[src/rtl/instr_fetch_seq.sv]
// Fetch sequencer: on a start edge, reads mem[pc] into instr and bumps pc, answering with a one-cycle done (zero-wait fetch: done 2 cycles after start).
// Backpressure: holds mem_rd and mem_addr until mem_ready, giving up with a sticky fault after TIMEOUT wait cycles.
module instr_fetch_seq #(
  parameter int          ADDR_W   = 8,
  parameter int          DATA_W   = 16,
  parameter int          RESET_PC = 0,
  parameter int          TIMEOUT  = 15,
  parameter logic [3:0]  HALT_OP  = 4'hF
) (
  input  logic              clk,
  input  logic              rst,
  input  logic              start,
  input  logic              pc_load,
  input  logic [ADDR_W-1:0] pc_load_val,
  output logic              mem_rd,
  output logic [ADDR_W-1:0] mem_addr,
  input  logic              mem_ready,
  input  logic [DATA_W-1:0] mem_rdata,
  output logic [DATA_W-1:0] instr,
  output logic [ADDR_W-1:0] pc,
  output logic              done,
  output logic              busy,
  output logic              fault,
  output logic              halted
);

  generate
    if (TIMEOUT < 1 || TIMEOUT > 255) begin : g_bad_timeout
      $error("instr_fetch_seq: TIMEOUT must be in 1..255");
    end
    if (DATA_W < 4) begin : g_bad_data_w
      $error("instr_fetch_seq: DATA_W must hold a 4-bit opcode");
    end
  endgenerate

  typedef enum logic [1:0] {
    S_IDLE = 2'd0,
    S_REQ  = 2'd1,
    S_WAIT = 2'd2,
    S_DONE = 2'd3
  } state_t;

  // Last counter value of the wait window; WAIT therefore lasts TIMEOUT cycles.
  localparam logic [7:0] CNT_LAST = 8'(TIMEOUT - 1);

  state_t            r_state;
  state_t            w_next;
  logic              r_start_q;
  logic              w_start_rise;
  logic [7:0]        r_cnt;
  logic              r_ok;
  logic [ADDR_W-1:0] r_pc;
  logic [DATA_W-1:0] r_instr;
  logic              r_fault;
  logic              r_halted;
  logic              w_capture;
  logic              w_timeout;

  assign w_start_rise = start & ~r_start_q;

  always_comb begin
    w_next    = r_state;
    w_capture = 1'b0;
    w_timeout = 1'b0;
    case (r_state)
      S_IDLE: begin
        if (w_start_rise && !r_halted && !r_fault) begin
          w_next = S_REQ;
        end
      end
      S_REQ: begin
        if (mem_ready) begin
          w_capture = 1'b1;
          w_next    = S_DONE;
        end else begin
          w_next = S_WAIT;
        end
      end
      S_WAIT: begin
        if (mem_ready) begin
          w_capture = 1'b1;
          w_next    = S_DONE;
        end else if (r_cnt == CNT_LAST) begin
          w_timeout = 1'b1;
          w_next    = S_DONE;
        end
      end
      S_DONE: begin
        w_next = S_IDLE;
      end
      default: begin
        w_next = S_IDLE;
      end
    endcase
  end

  always_ff @(posedge clk or negedge rst) begin
    if (!rst) begin
      r_state   <= S_IDLE;
      r_start_q <= 1'b0;
    end else begin
      r_state   <= w_next;
      r_start_q <= start;
    end
  end

  always_ff @(posedge clk or negedge rst) begin
    if (!rst) begin
      r_cnt <= 8'd0;
    end else if (r_state == S_REQ) begin
      r_cnt <= 8'd0;
    end else if (r_state == S_WAIT) begin
      r_cnt <= r_cnt + 8'd1;
    end
  end

  // r_ok remembers whether the fetch ending in DONE actually returned data.
  always_ff @(posedge clk or negedge rst) begin
    if (!rst) begin
      r_ok    <= 1'b0;
      r_instr <= '0;
    end else if (w_capture) begin
      r_ok    <= 1'b1;
      r_instr <= mem_rdata;
    end else if (w_timeout) begin
      r_ok    <= 1'b0;
    end
  end

  always_ff @(posedge clk or negedge rst) begin
    if (!rst) begin
      r_pc <= ADDR_W'(RESET_PC);
    end else if (r_state == S_IDLE && pc_load) begin
      r_pc <= pc_load_val;
    end else if (r_state == S_DONE && r_ok) begin
      r_pc <= r_pc + 1'b1;
    end
  end

  always_ff @(posedge clk or negedge rst) begin
    if (!rst) begin
      r_fault  <= 1'b0;
      r_halted <= 1'b0;
    end else begin
      if (w_timeout) begin
        r_fault <= 1'b1;
      end
      if (r_state == S_DONE && r_instr[DATA_W-1 -: 4] == HALT_OP) begin
        r_halted <= 1'b1;
      end
    end
  end

  // Outputs decode straight from state so an async reset drops them at once.
  assign mem_rd   = (r_state == S_REQ) || (r_state == S_WAIT);
  assign mem_addr = r_pc;
  assign done     = (r_state == S_DONE);
  assign busy     = (r_state != S_IDLE);
  assign instr    = r_instr;
  assign pc       = r_pc;
  assign fault    = r_fault;
  assign halted   = r_halted;

endmodule

[config.mk]
export PLATFORM = ihp-sg13g2
export DESIGN_NAME = instr_fetch_seq
export DESIGN_NICKNAME = d
export VERILOG_FILES = /design/src/rtl/instr_fetch_seq.sv
export SDC_FILE = /design/constraint.sdc
export NUM_CORES = 1
export LEC_CHECK = 0
export ABC_AREA = 0
export BUFFER_PORTS_ARGS = -buffer_cell sg13g2_buf_2
export CORE_MARGIN = 17
export CORE_UTILIZATION = 51
export CTS_CLUSTER_DIAMETER = 50
export DETAILED_ROUTE_END_ITERATION = 10
export MAX_ROUTING_LAYER = Metal4
export PLACE_DENSITY = 0.84
export SLEW_MARGIN = 20
export SYNTH_ARGS = -nofsm -noshare
export SYNTH_HDL_FRONTEND = slang
export SYNTH_SLANG_ARGS = --single-unit
[constraint.sdc]
create_clock -name clk -period 1.7 [get_ports clk]
set_clock_uncertainty 0.1 [all_clocks]
set_input_delay 0.34 -clock clk [delete_from_list [all_inputs] [get_ports clk]]
set_output_delay 0.34 -clock clk [all_outputs]
set_load 0.01 [all_outputs]
==> run metrics, run 1 <==
outcome=finished, final reports clean; Peak Freq=roughly 760 MHz; routed len/inst=between 20 and 30 um; grt ovf=0; CP Data Arrival Time=approximately 0.88 ns; setup TNS=0 ns; Final #Nets=roughly 280; Die H=approximately 110 um; GRT Total Usage=0.0970; Crit Path Max Fanout=7; vias in the first global route=roughly 1500; library cells used by synthesis=30; crit path capture type=primary output; min cycle time layout=1.32 ns; Starting Density=0.545; gp weighted congestion=0.706; Max stage delay on crit path=between 0.2 and 0.25 ns; final hold violations=0; I/O Buffers=65; Synth warnings=1; Initial DRC Count=between 90 and 100; hold_ws=between 0.1 and 0.15 ns; WP buf/inv=3; synth-to-layout area growth=20.5%; post-layout util=0.656; die width=around 110 um; Max-Slew Margin vs Limit=0.899; ys flop type=dfrbpq_1; sequential share of power=0.573; clock sink count=38; Cells after DPL=about 240; initial antenna violation count=0; Post-CTS Setup Repair Bufs=0; syn nets=201; first-pass GRT wire length=~9.7 mm; total CTS buffers=9; worst path cell trace=nor2_1, buf_1, inv_1, buf_2; CTS tree=built; DRT Pass-1 Iters=4; Peak supply drop=9.41 mV; Max-cap violations=0; Slew @ Worst Pin=roughly 0.25 ns; Syn Std Cell Area=between 3000 and 4000 um2; Clock Path Buffers=2; worst skew pair latency=0.22 ns; boundary pin count=66; critical path class=register to primary output; Tightest Hold Check Type=input port to register; most frequent cells in the layout=buf_2 (65), dfrbpq_1 (38), mux2_1 (16); Sw Ratio=0.275; CP max stage cell=dfrbpq_1; NetSw=slightly above 0.9 mW; synthesized instance count=~170; row cnt=20; Vias/cell=5.78; CP Data Required Time=~1.3 ns; period utilization=0.775; max-slew violations=0; power per cell area=between 800 and 900 nW/um2; CTS H-tree depth=3; drt drc=0; via count=approximately 1400; area leader, netlist=dfrbpq_1; largest net degree at the start of global routing=9; CTS clk-pin slew, worst paths=~0.04 ns; part of the power in the clock network=0.116; final setup fails=0; total core area=around 6000 um2; post-synthesis sequential area ratio=0.571; P_int=approximately 2.4 mW; ratio of cells with drive above 1 in the final layout=0.317; number of tapcells=0; Comb pwr share=0.311; wirelength, routed=6.23 mm; most common cell after layout, fill and taps aside=buf_2; antenna fix cells=0; dominant cells by area after synthesis=dfrbpq_1 (57%), mux2_1 (8.9%), o21ai_1 (4.2%); Clk Tree Root Cell=buf_4; top cell family by delay on the critical path=buffers and inverters; DP Wirelength=around 5.0 mm; non-filler cells, final=246; RSZ-0062 raised after global routing=false; Avg Cell Area, Syn=about 19 um2; Setup crit start kind=register; CTS Hold Buffers Added=0; top-area cell type share of the netlist area=0.571; Seq cells post-synth=38; CTS resizes=0; die area=approximately 13000 um2; Leakage=roughly 150 nW; post-route ant nets=0; max-fanout violation count=0
==> per-layer routing <==
| layer | vias to the layer above | global-route usage | wire (um) | part of all wire |
|---|---|---|---|---|
| Metal4 | 0 | 0 | 74 | 0.012 |
| Metal3 | 18 | 0.102 | 2490 | 0.40 |
| Metal1 | 769 | - | - | - |
| Metal5 | - | - | 0 | 0 |
| Metal2 | 634 | 0.188 | 3660 | 0.59 |
==> power groups by stage <==
stage,clock [mW],combinational (mW),sequential [mW]
floorplan,0,0.599,1.92
global placement,0,1.02,1.90
detailed placement,0,1.04,1.91
CTS,0.395,1.04,1.90
global route,0.432,1.13,1.94
finish,0.385,1.03,1.90
==> area by class of cell <==
type,instances,area (um2)
inverter,10,56.2
fill,293,2060
sequential,38,1860
clock inverter,2,10.9
timing repair buffer,76,670
clock buffer,9,131
multi-input combinational,111,1200
==> per-stage QoR <==
stage / power [mW] / setup WS [ns] / cell area, um2
finish: 3.32 / 0.382 / 3930
floorplan: 2.52 / 0.531 / 3260
CTS: 3.34 / 0.380 / 3930
global route: 3.50 / 0.296 / 3930
global placement: 2.92 / 0.507 / 3790
detailed placement: 2.95 / 0.447 / 3790
==> synthesized netlist by cell type (7+ instances only) <==
cell type,instances
nand2_1,13
a21oi_1,8
inv_1,9
nor2_1,11
o21ai_1,15
dfrbpq_1,38
buf_1,10
nor3_1,9
mux2_1,16
nand3_1,7
==> path summary, 6_finish.rpt <==
path / start / end / slack (ns) / depth (start not counted)
max: r_state[0]$_DFFE_PN0P_ / busy / 0.38 / 4
min: start / r_start_q$_DFF_PN0_ / 0.11 / 1
max reg2reg: r_state[0]$_DFFE_PN0P_ / mem_addr[7]$_DFFE_PN0P_ / 0.43 / 4
min reg2reg: r_ok$_DFFE_PN0P_ / r_ok$_DFFE_PN0P_ / 0.20 / 2
max in group asynchronous: rst / instr[0]$_DFFE_PN0P_ / 0.80 / 3
min in group asynchronous: rst / halted$_DFFE_PN0P_ / 0.26 / 1
==> worst register-to-register path, stage delays in order (launching register included) <==
cell and delay (ns):
dfrbpq_1 0.24, and4_2 0.24, and4_1 0.27, nand4_1 0.16
a221oi_1 0.14
==> cell families (layout without fill, tap and decap cells) <==
| family | after synthesis | in the layout | share of synthesized area |
|---|---|---|---|
| and+or+nand+nor | 61 | 61 | 0.170 |
| AOI/OAI and AO/OA | 29 | 29 | 0.0868 |
| buffers and inverters | 23 | 97 | 0.0612 |
| muxes | 16 | 16 | 0.0890 |
| xor gates and xnor gates | 5 | 5 | 0.0223 |
| DFF | 38 | 38 | 0.571 |
==> registers in the layout (all words and copies together), names as in the netlist <==
| name | cells |
|---|---|
| r_cnt | 8 |
| r_ok | 1 |
| fault | 1 |
| r_start_q | 1 |
| instr | 16 |
| mem_addr | 8 |
| r_state | 2 |
| halted | 1 |
(Power assumes the default switching activity.)
==> inputs of run 2 (changes only) <==
- ABC_AREA: 0 -> 1
- PLACE_DENSITY: 0.84 -> 0.85
- clock period: 1.7 -> 1.25 ns (I/O delays scaled with it)
==> run 2 against run 1 <==
Against the previous run: combinational power up 40%; non-clock buffer count is 1 higher; largest cell class unchanged; critical endpoint is now mem_rd; area after synthesis shrank 0.83%.
==> run metrics, run 2 <==
outcome=finished, final reports clean; crit path from=r_state[0]$_DFFE_PN0P_; drt drc=0; boundary pin count=66; post-synthesis sequential area ratio=0.576; NetSw=around 1.2 mW; Max-Slew Margin vs Limit=0.903; R2R Setup Slk=between 0.1 and 0.15 ns; main combinational cell family by area after synthesis=simple AND/OR/NAND/NOR gates; grt ovf=0; CP Data Arrival Time=approximately 0.8 ns; I/O Buffers=65; Placed Instance Area=3820 um2; max-fanout violation count=0; CTS tree=built; count leader, synth=dfrbpq_1; Die H=roughly 110 um; area occupied by multi-input gates=roughly 1100 um2; GRT Total Usage=0.0947; P_int=roughly 3.3 mW; CTS clk-pin slew, worst paths=around 0.04 ns; Worst Slack Setup Final=0.0978 ns; die area=roughly 13000 um2; Synth warnings=1; RSZ-0062 raised after global routing=false; min cycle time layout=1.15 ns; Fill cells=309; Clock Path Buffers=2; most frequent cells in the layout=buf_2 (67), dfrbpq_1 (38), nand2_1 (27); Avg Cell Area, Syn=17.6 um2; worst hold path startpoint=start; first-pass GRT wire length=roughly 9.4 mm; wirelength, routed=approximately 6.0 mm; Setup crit start kind=register; Peak supply drop=roughly 12 mV; part of the power in the clock network=0.118; mux contribution to synthesized area=0.0898; most common cell after layout, fill and taps aside=buf_2; via count=about 1400; max-slew violations=0; Starting Density=0.540; Leakage=approximately 150 nW; ranking of synthesized cells by instance count=dfrbpq_1 (38), nand2_1 (27), inv_1 (20); Crit Path Max Fanout=5; max reg flops=16; Comb pwr share=0.319; vias in the first global route=around 1500; sequential share of power=0.564; gp weighted congestion=about 0.70; period utilization=0.922; setup TNS=0 ns; synth-to-layout area growth=22.6%; Peak Freq=868 MHz; total CTS buffers=9; Syn Std Cell Area=3230 um2; crit path capture type=primary output; Sw Ratio=0.273; power per cell area=about 1100 nW/um2; Final #Nets=291; Max-cap violations=0; library cells used by synthesis=23; number of tapcells=0; routed len/inst=about 23 um; ys flop type=dfrbpq_1; final hold violations=0; CP Data Required Time=0.90 ns; post-route ant nets=0; Tightest Hold Check Type=input port to register; Setup Slack @ Placement=just over 0.08 ns; dominant cells by area after synthesis=dfrbpq_1 (58%), mux2_1 (9.0%), nand2_1 (6.1%); reg2reg start=r_state[1]$_DFFE_PN0P_; row cnt=20; DRT Pass-1 Iters=4; top-area cell type share of the netlist area=0.576; critical path class=register to primary output; Pwr Total=approximately 4.5 mW; Vias/cell=5.51; Initial DRC Count=75; Post-CTS Setup Repair Bufs=0; syn nets=between 200 and 250; Clk Tree Root Cell=buf_4; antenna fix cells=0; DP Wirelength=approximately 5 mm; final setup fails=0; die width=between 100 and 150 um; clock sink count=38; initial antenna violation count=0; largest net degree at the start of global routing=9; Compound-Gate Fraction of Synth Area=0.0639; Reg area=between 1500 and 2000 um2; post-synthesis xor/xnor area fraction=0; synthesized instance count=184; Slew @ Worst Pin=between 0.2 and 0.25 ns; worst skew pair latency=about 0.22 ns; total core area=approximately 6000 um2; Seq cells post-synth=38; area leader, netlist=dfrbpq_1; Simple-Gate Fraction of Synth Area=0.195; final instance area=3960 um2; ratio of cells with drive above 1 in the final layout=0.351; CTS H-tree depth=3
[run 2: cell types whose count changed in the layout (fill, tap and decap cells not counted), moves of 3 or more]
cell / delta
nand2_1: +14
nand2_2: +4
nor3_1: -5
o21ai_1: -8
inv_4: +3
nor2_2: +4
nor2_1: +8
xor2_1: -3
inv_1: +11
nand3_1: -4
[run 2: cell families after synthesis]
logic type,after synthesis
AO/OA/AOI/OAI,21
buffers and inverters,34
flip-flops,38
multiplexers,16
AND/OR/NAND/NOR,75
[run 2: power by group through the flow]
stage / Clock, mW / Sequential (mW) / Combinational, mW
after floorplan: 0 / 2.59 / 0.803
after global placement: 0 / 2.55 / 1.42
after detailed placement: 0 / 2.57 / 1.45
after CTS: 0.538 / 2.55 / 1.45
after global routing: 0.588 / 2.60 / 1.59
final: 0.530 / 2.54 / 1.44
[run 2: what timing repair did]
item / in CTS / in global routing
setup endpoints to repair: 0 / 6
gates resized for setup: 0 / 1
hold buffers: 0 / 0
[run 2: path summary, 6_finish.rpt]
path,end,cells past startpoint
min reg2reg,r_ok$_DFFE_PN0P_,2
max reg2reg,r_cnt[7]$_DFFE_PN0P_,8
max,mem_rd,5
min,r_start_q$_DFF_PN0_,1
min in group asynchronous,r_ok$_DFFE_PN0P_,1
max in group asynchronous,mem_addr[1]$_DFFE_PN0P_,2
[run 2: stage by stage]
stage	hold slack, ns	utilization	cells
2_1_floorplan	0.157	-	184
3_3_place_gp	0.172	0.638	251
3_5_place_dp	0.178	0.638	251
4_1_cts	0.0271	0.661	262
5_1_grt	0.00788	0.662	262
6_report	0.0300	0.662	262
[run 2: area by class of cell]
| cell class | instances | area share |
|---|---|---|
| inverter | 24 | 0.0375 |
| sequential | 38 | 0.470 |
| clock inverter | 2 | 0.00275 |
| multi-input combinational | 112 | 0.285 |
| clock buffer | 9 | 0.0330 |
| timing repair buffer | 77 | 0.172 |
[run 2: routing by layer]
| metal | up-vias | GRT usage | routed length, um |
|---|---|---|---|
| Metal4 | 0 | 0.00372 | 264 |
| Metal1 | 777 | - | - |
| Metal5 | - | - | 0 |
| Metal3 | 40 | 0.107 | 2750 |
| Metal2 | 627 | 0.169 | 3010 |
[run 2: worst max-delay path, stage by stage (launching register included)]
cell and delay (ns):
dfrbpq_1 0.25, inv_1 0.06, nor2_2 0.10, inv_2 0.05
nand2_2 0.05, buf_2 0.08
==> inputs of run 3 (changes only) <==
- ABC_AREA: 1 -> 0
- CORE_MARGIN: 17 -> default
- GPL_TIMING_DRIVEN: default -> 1
- PLACE_DENSITY: 0.85 -> 0.84
==> run 3 against run 2 <==
Against the previous run: worst hold slack better by 0.062 ns; register-to-register slack worse by 0.07 ns; final area up 1.0%; total power up 1.2%; combinational power about the same; clock power up 0.9%; cell count down 5.0%; critical endpoint is now mem_addr[7]$_DFFE_PN0P_; largest cell class unchanged; largest power group unchanged.
==> run metrics, run 3 (synthesis results as in run 1) <==
gp weighted congestion=just under 0.7; post-layout util=0.664; Post-CTS Setup Repair Bufs=0; Max-cap violations=0; Vias/cell=slightly below 6; grt ovf=0; Pwr Total=between 4 and 5 mW; DRT Metal2 WL=~3.6 mm; Clk Tree Root Cell=buf_4; critical path class=register to register; row cnt=20; Sw Ratio=0.274; R2R Setup Slk=between 0.05 and 0.06 ns; max reg flops=16; Max-Slew Margin vs Limit=0.888; sequential share of power=0.563; initial antenna violation count=0; hold path cells=3; Cells after DPL=about 240; total CTS buffers=9; hold endpoint=mem_addr[1]$_DFFE_PN0P_; wirelength, routed=between 6 and 7 mm; min cycle time layout=1.19 ns; Metal4 routed WL=191 um; Peak Freq=approximately 840 MHz; CTS clk-pin slew, worst paths=0.04 ns; NetSw=about 1.2 mW; ratio of cells with drive above 1 in the final layout=0.341; number of tapcells=0; Slew @ Worst Pin=0.281 ns; Setup crit start kind=register; part of the power in the clock network=0.117; period utilization=0.955; DRT Pass-1 Iters=4; Clock Path Buffers=2; crit path capture type=register; synth-to-layout area growth=22.8%; drt drc=0; GRT Total Usage=0.100; Die H=115 um; Crit Path Max Fanout=7; wire length on Metal3=~2.6 mm; RSZ-0062 raised after global routing=true; routed len/inst=25.9 um; Comb pwr share=0.320; die width=115 um; R2R depth=4; most common cell after layout, fill and taps aside=buf_2; antenna fix cells=0; Leakage=about 150 nW; vias in the first global route=1482; max-slew violations=0; worst skew pair latency=between 0.2 and 0.25 ns; DP Wirelength=about 5.2 mm; CP Data Required Time=between 1 and 1.5 ns; outcome=finished, final reports clean; Tightest Hold Check Type=input port to register; die area=between 10000 and 15000 um2; power per cell area=around 1100 nW/um2; reg2reg start=r_state[0]$_DFFE_PN0P_; P_int=between 3 and 4 mW; hold_ws=0.0921 ns; Initial DRC Count=72; first-pass GRT wire length=between 9 and 10 mm; post-route ant nets=0; largest net degree at the start of global routing=9; final setup fails=0; top layer in use=Metal4; r2r endpoint=mem_addr[7]$_DFFE_PN0P_; Fill cells=300; worst hold path startpoint=pc_load_val[1]; CTS H-tree depth=3; via count=roughly 1400; most frequent cells in the layout=buf_2 (68), dfrbpq_1 (38), mux2_1 (16); final hold violations=0; boundary pin count=66; Setup Slack @ Placement=roughly 0.067 ns; Final #Nets=about 280; Peak supply drop=approximately 5.8 mV; Worst Slack Setup Final=around 0.056 ns; CP Data Arrival Time=roughly 1.2 ns; total core area=6020 um2; max-fanout violation count=0; CTS tree=built; I/O Buffers=65; clock sink count=38; non-filler cells, final=around 250; Starting Density=0.541
[run 3: cell type report]
| type | count | area (um2) | share of cell area |
|---|---|---|---|
| clock buffer | 9 | 131 | 0.0326 |
| timing repair buffer | 79 | 738 | 0.184 |
| sequential | 38 | 1860 | 0.465 |
| multi-input combinational | 111 | 1200 | 0.301 |
| inverter | 10 | 56.2 | 0.0141 |
| clock inverter | 2 | 10.9 | 0.00272 |
[run 3: routing by layer]
layer / up-vias / track usage
Metal1: 783 / -
Metal2: 626 / 0.196
Metal3: 29 / 0.104
Metal4: 0 / 0
Metal5: - / -
[run 3: through the flow]
stage          TNS, ns  instance area [um2]
2_1_floorplan        0                 3260
3_3_place_gp         0                 3840
3_5_place_dp         0                 3840
4_1_cts              0                 3980
5_1_grt        -0.0162                 4000
6_report             0                 4000
[run 3: how the worst max path moves through the flow]
stage | cells past startpoint | slack [ns] | to | startpoint
global route | 4 | -0.02 | mem_addr[7]$_DFFE_PN0P_ | r_state[0]$_DFFE_PN0P_
CTS | 4 | 0.02 | busy | r_state[1]$_DFFE_PN0P_
global placement | 4 | 0.11 | mem_addr[7]$_DFFE_PN0P_ | r_state[0]$_DFFE_PN0P_
finish | 4 | 0.06 | mem_addr[7]$_DFFE_PN0P_ | r_state[0]$_DFFE_PN0P_
floorplan | 6 | 0.08 | mem_addr[7]$_DFFE_PN0P_ | r_state[1]$_DFFE_PN0P_
detailed placement | 4 | 0.07 | mem_addr[7]$_DFFE_PN0P_ | r_state[0]$_DFFE_PN0P_
[run 3: critical path: stages, from the launching register on]
cell      delay, ns
dfrbpq_1       0.22
and4_2         0.23
and4_2         0.24
nand4_1        0.13
a221oi_1       0.14
[run 3: what timing repair did]
item / CTS / global route
hold endpoints to repair: 0 / 1
gates resized for setup: 0 / 3
hold buffers: 0 / 1
setup endpoints to repair: 0 / 2
[run 3: power groups by stage]
stage | registers [mW] | logic [mW] | clock network, mW
after floorplan | 2.61 | 0.815 | 0
after global placement | 2.57 | 1.45 | 0
after detailed placement | 2.59 | 1.47 | 0
after CTS | 2.57 | 1.48 | 0.545
after global routing | 2.63 | 1.60 | 0.592
final | 2.57 | 1.46 | 0.535
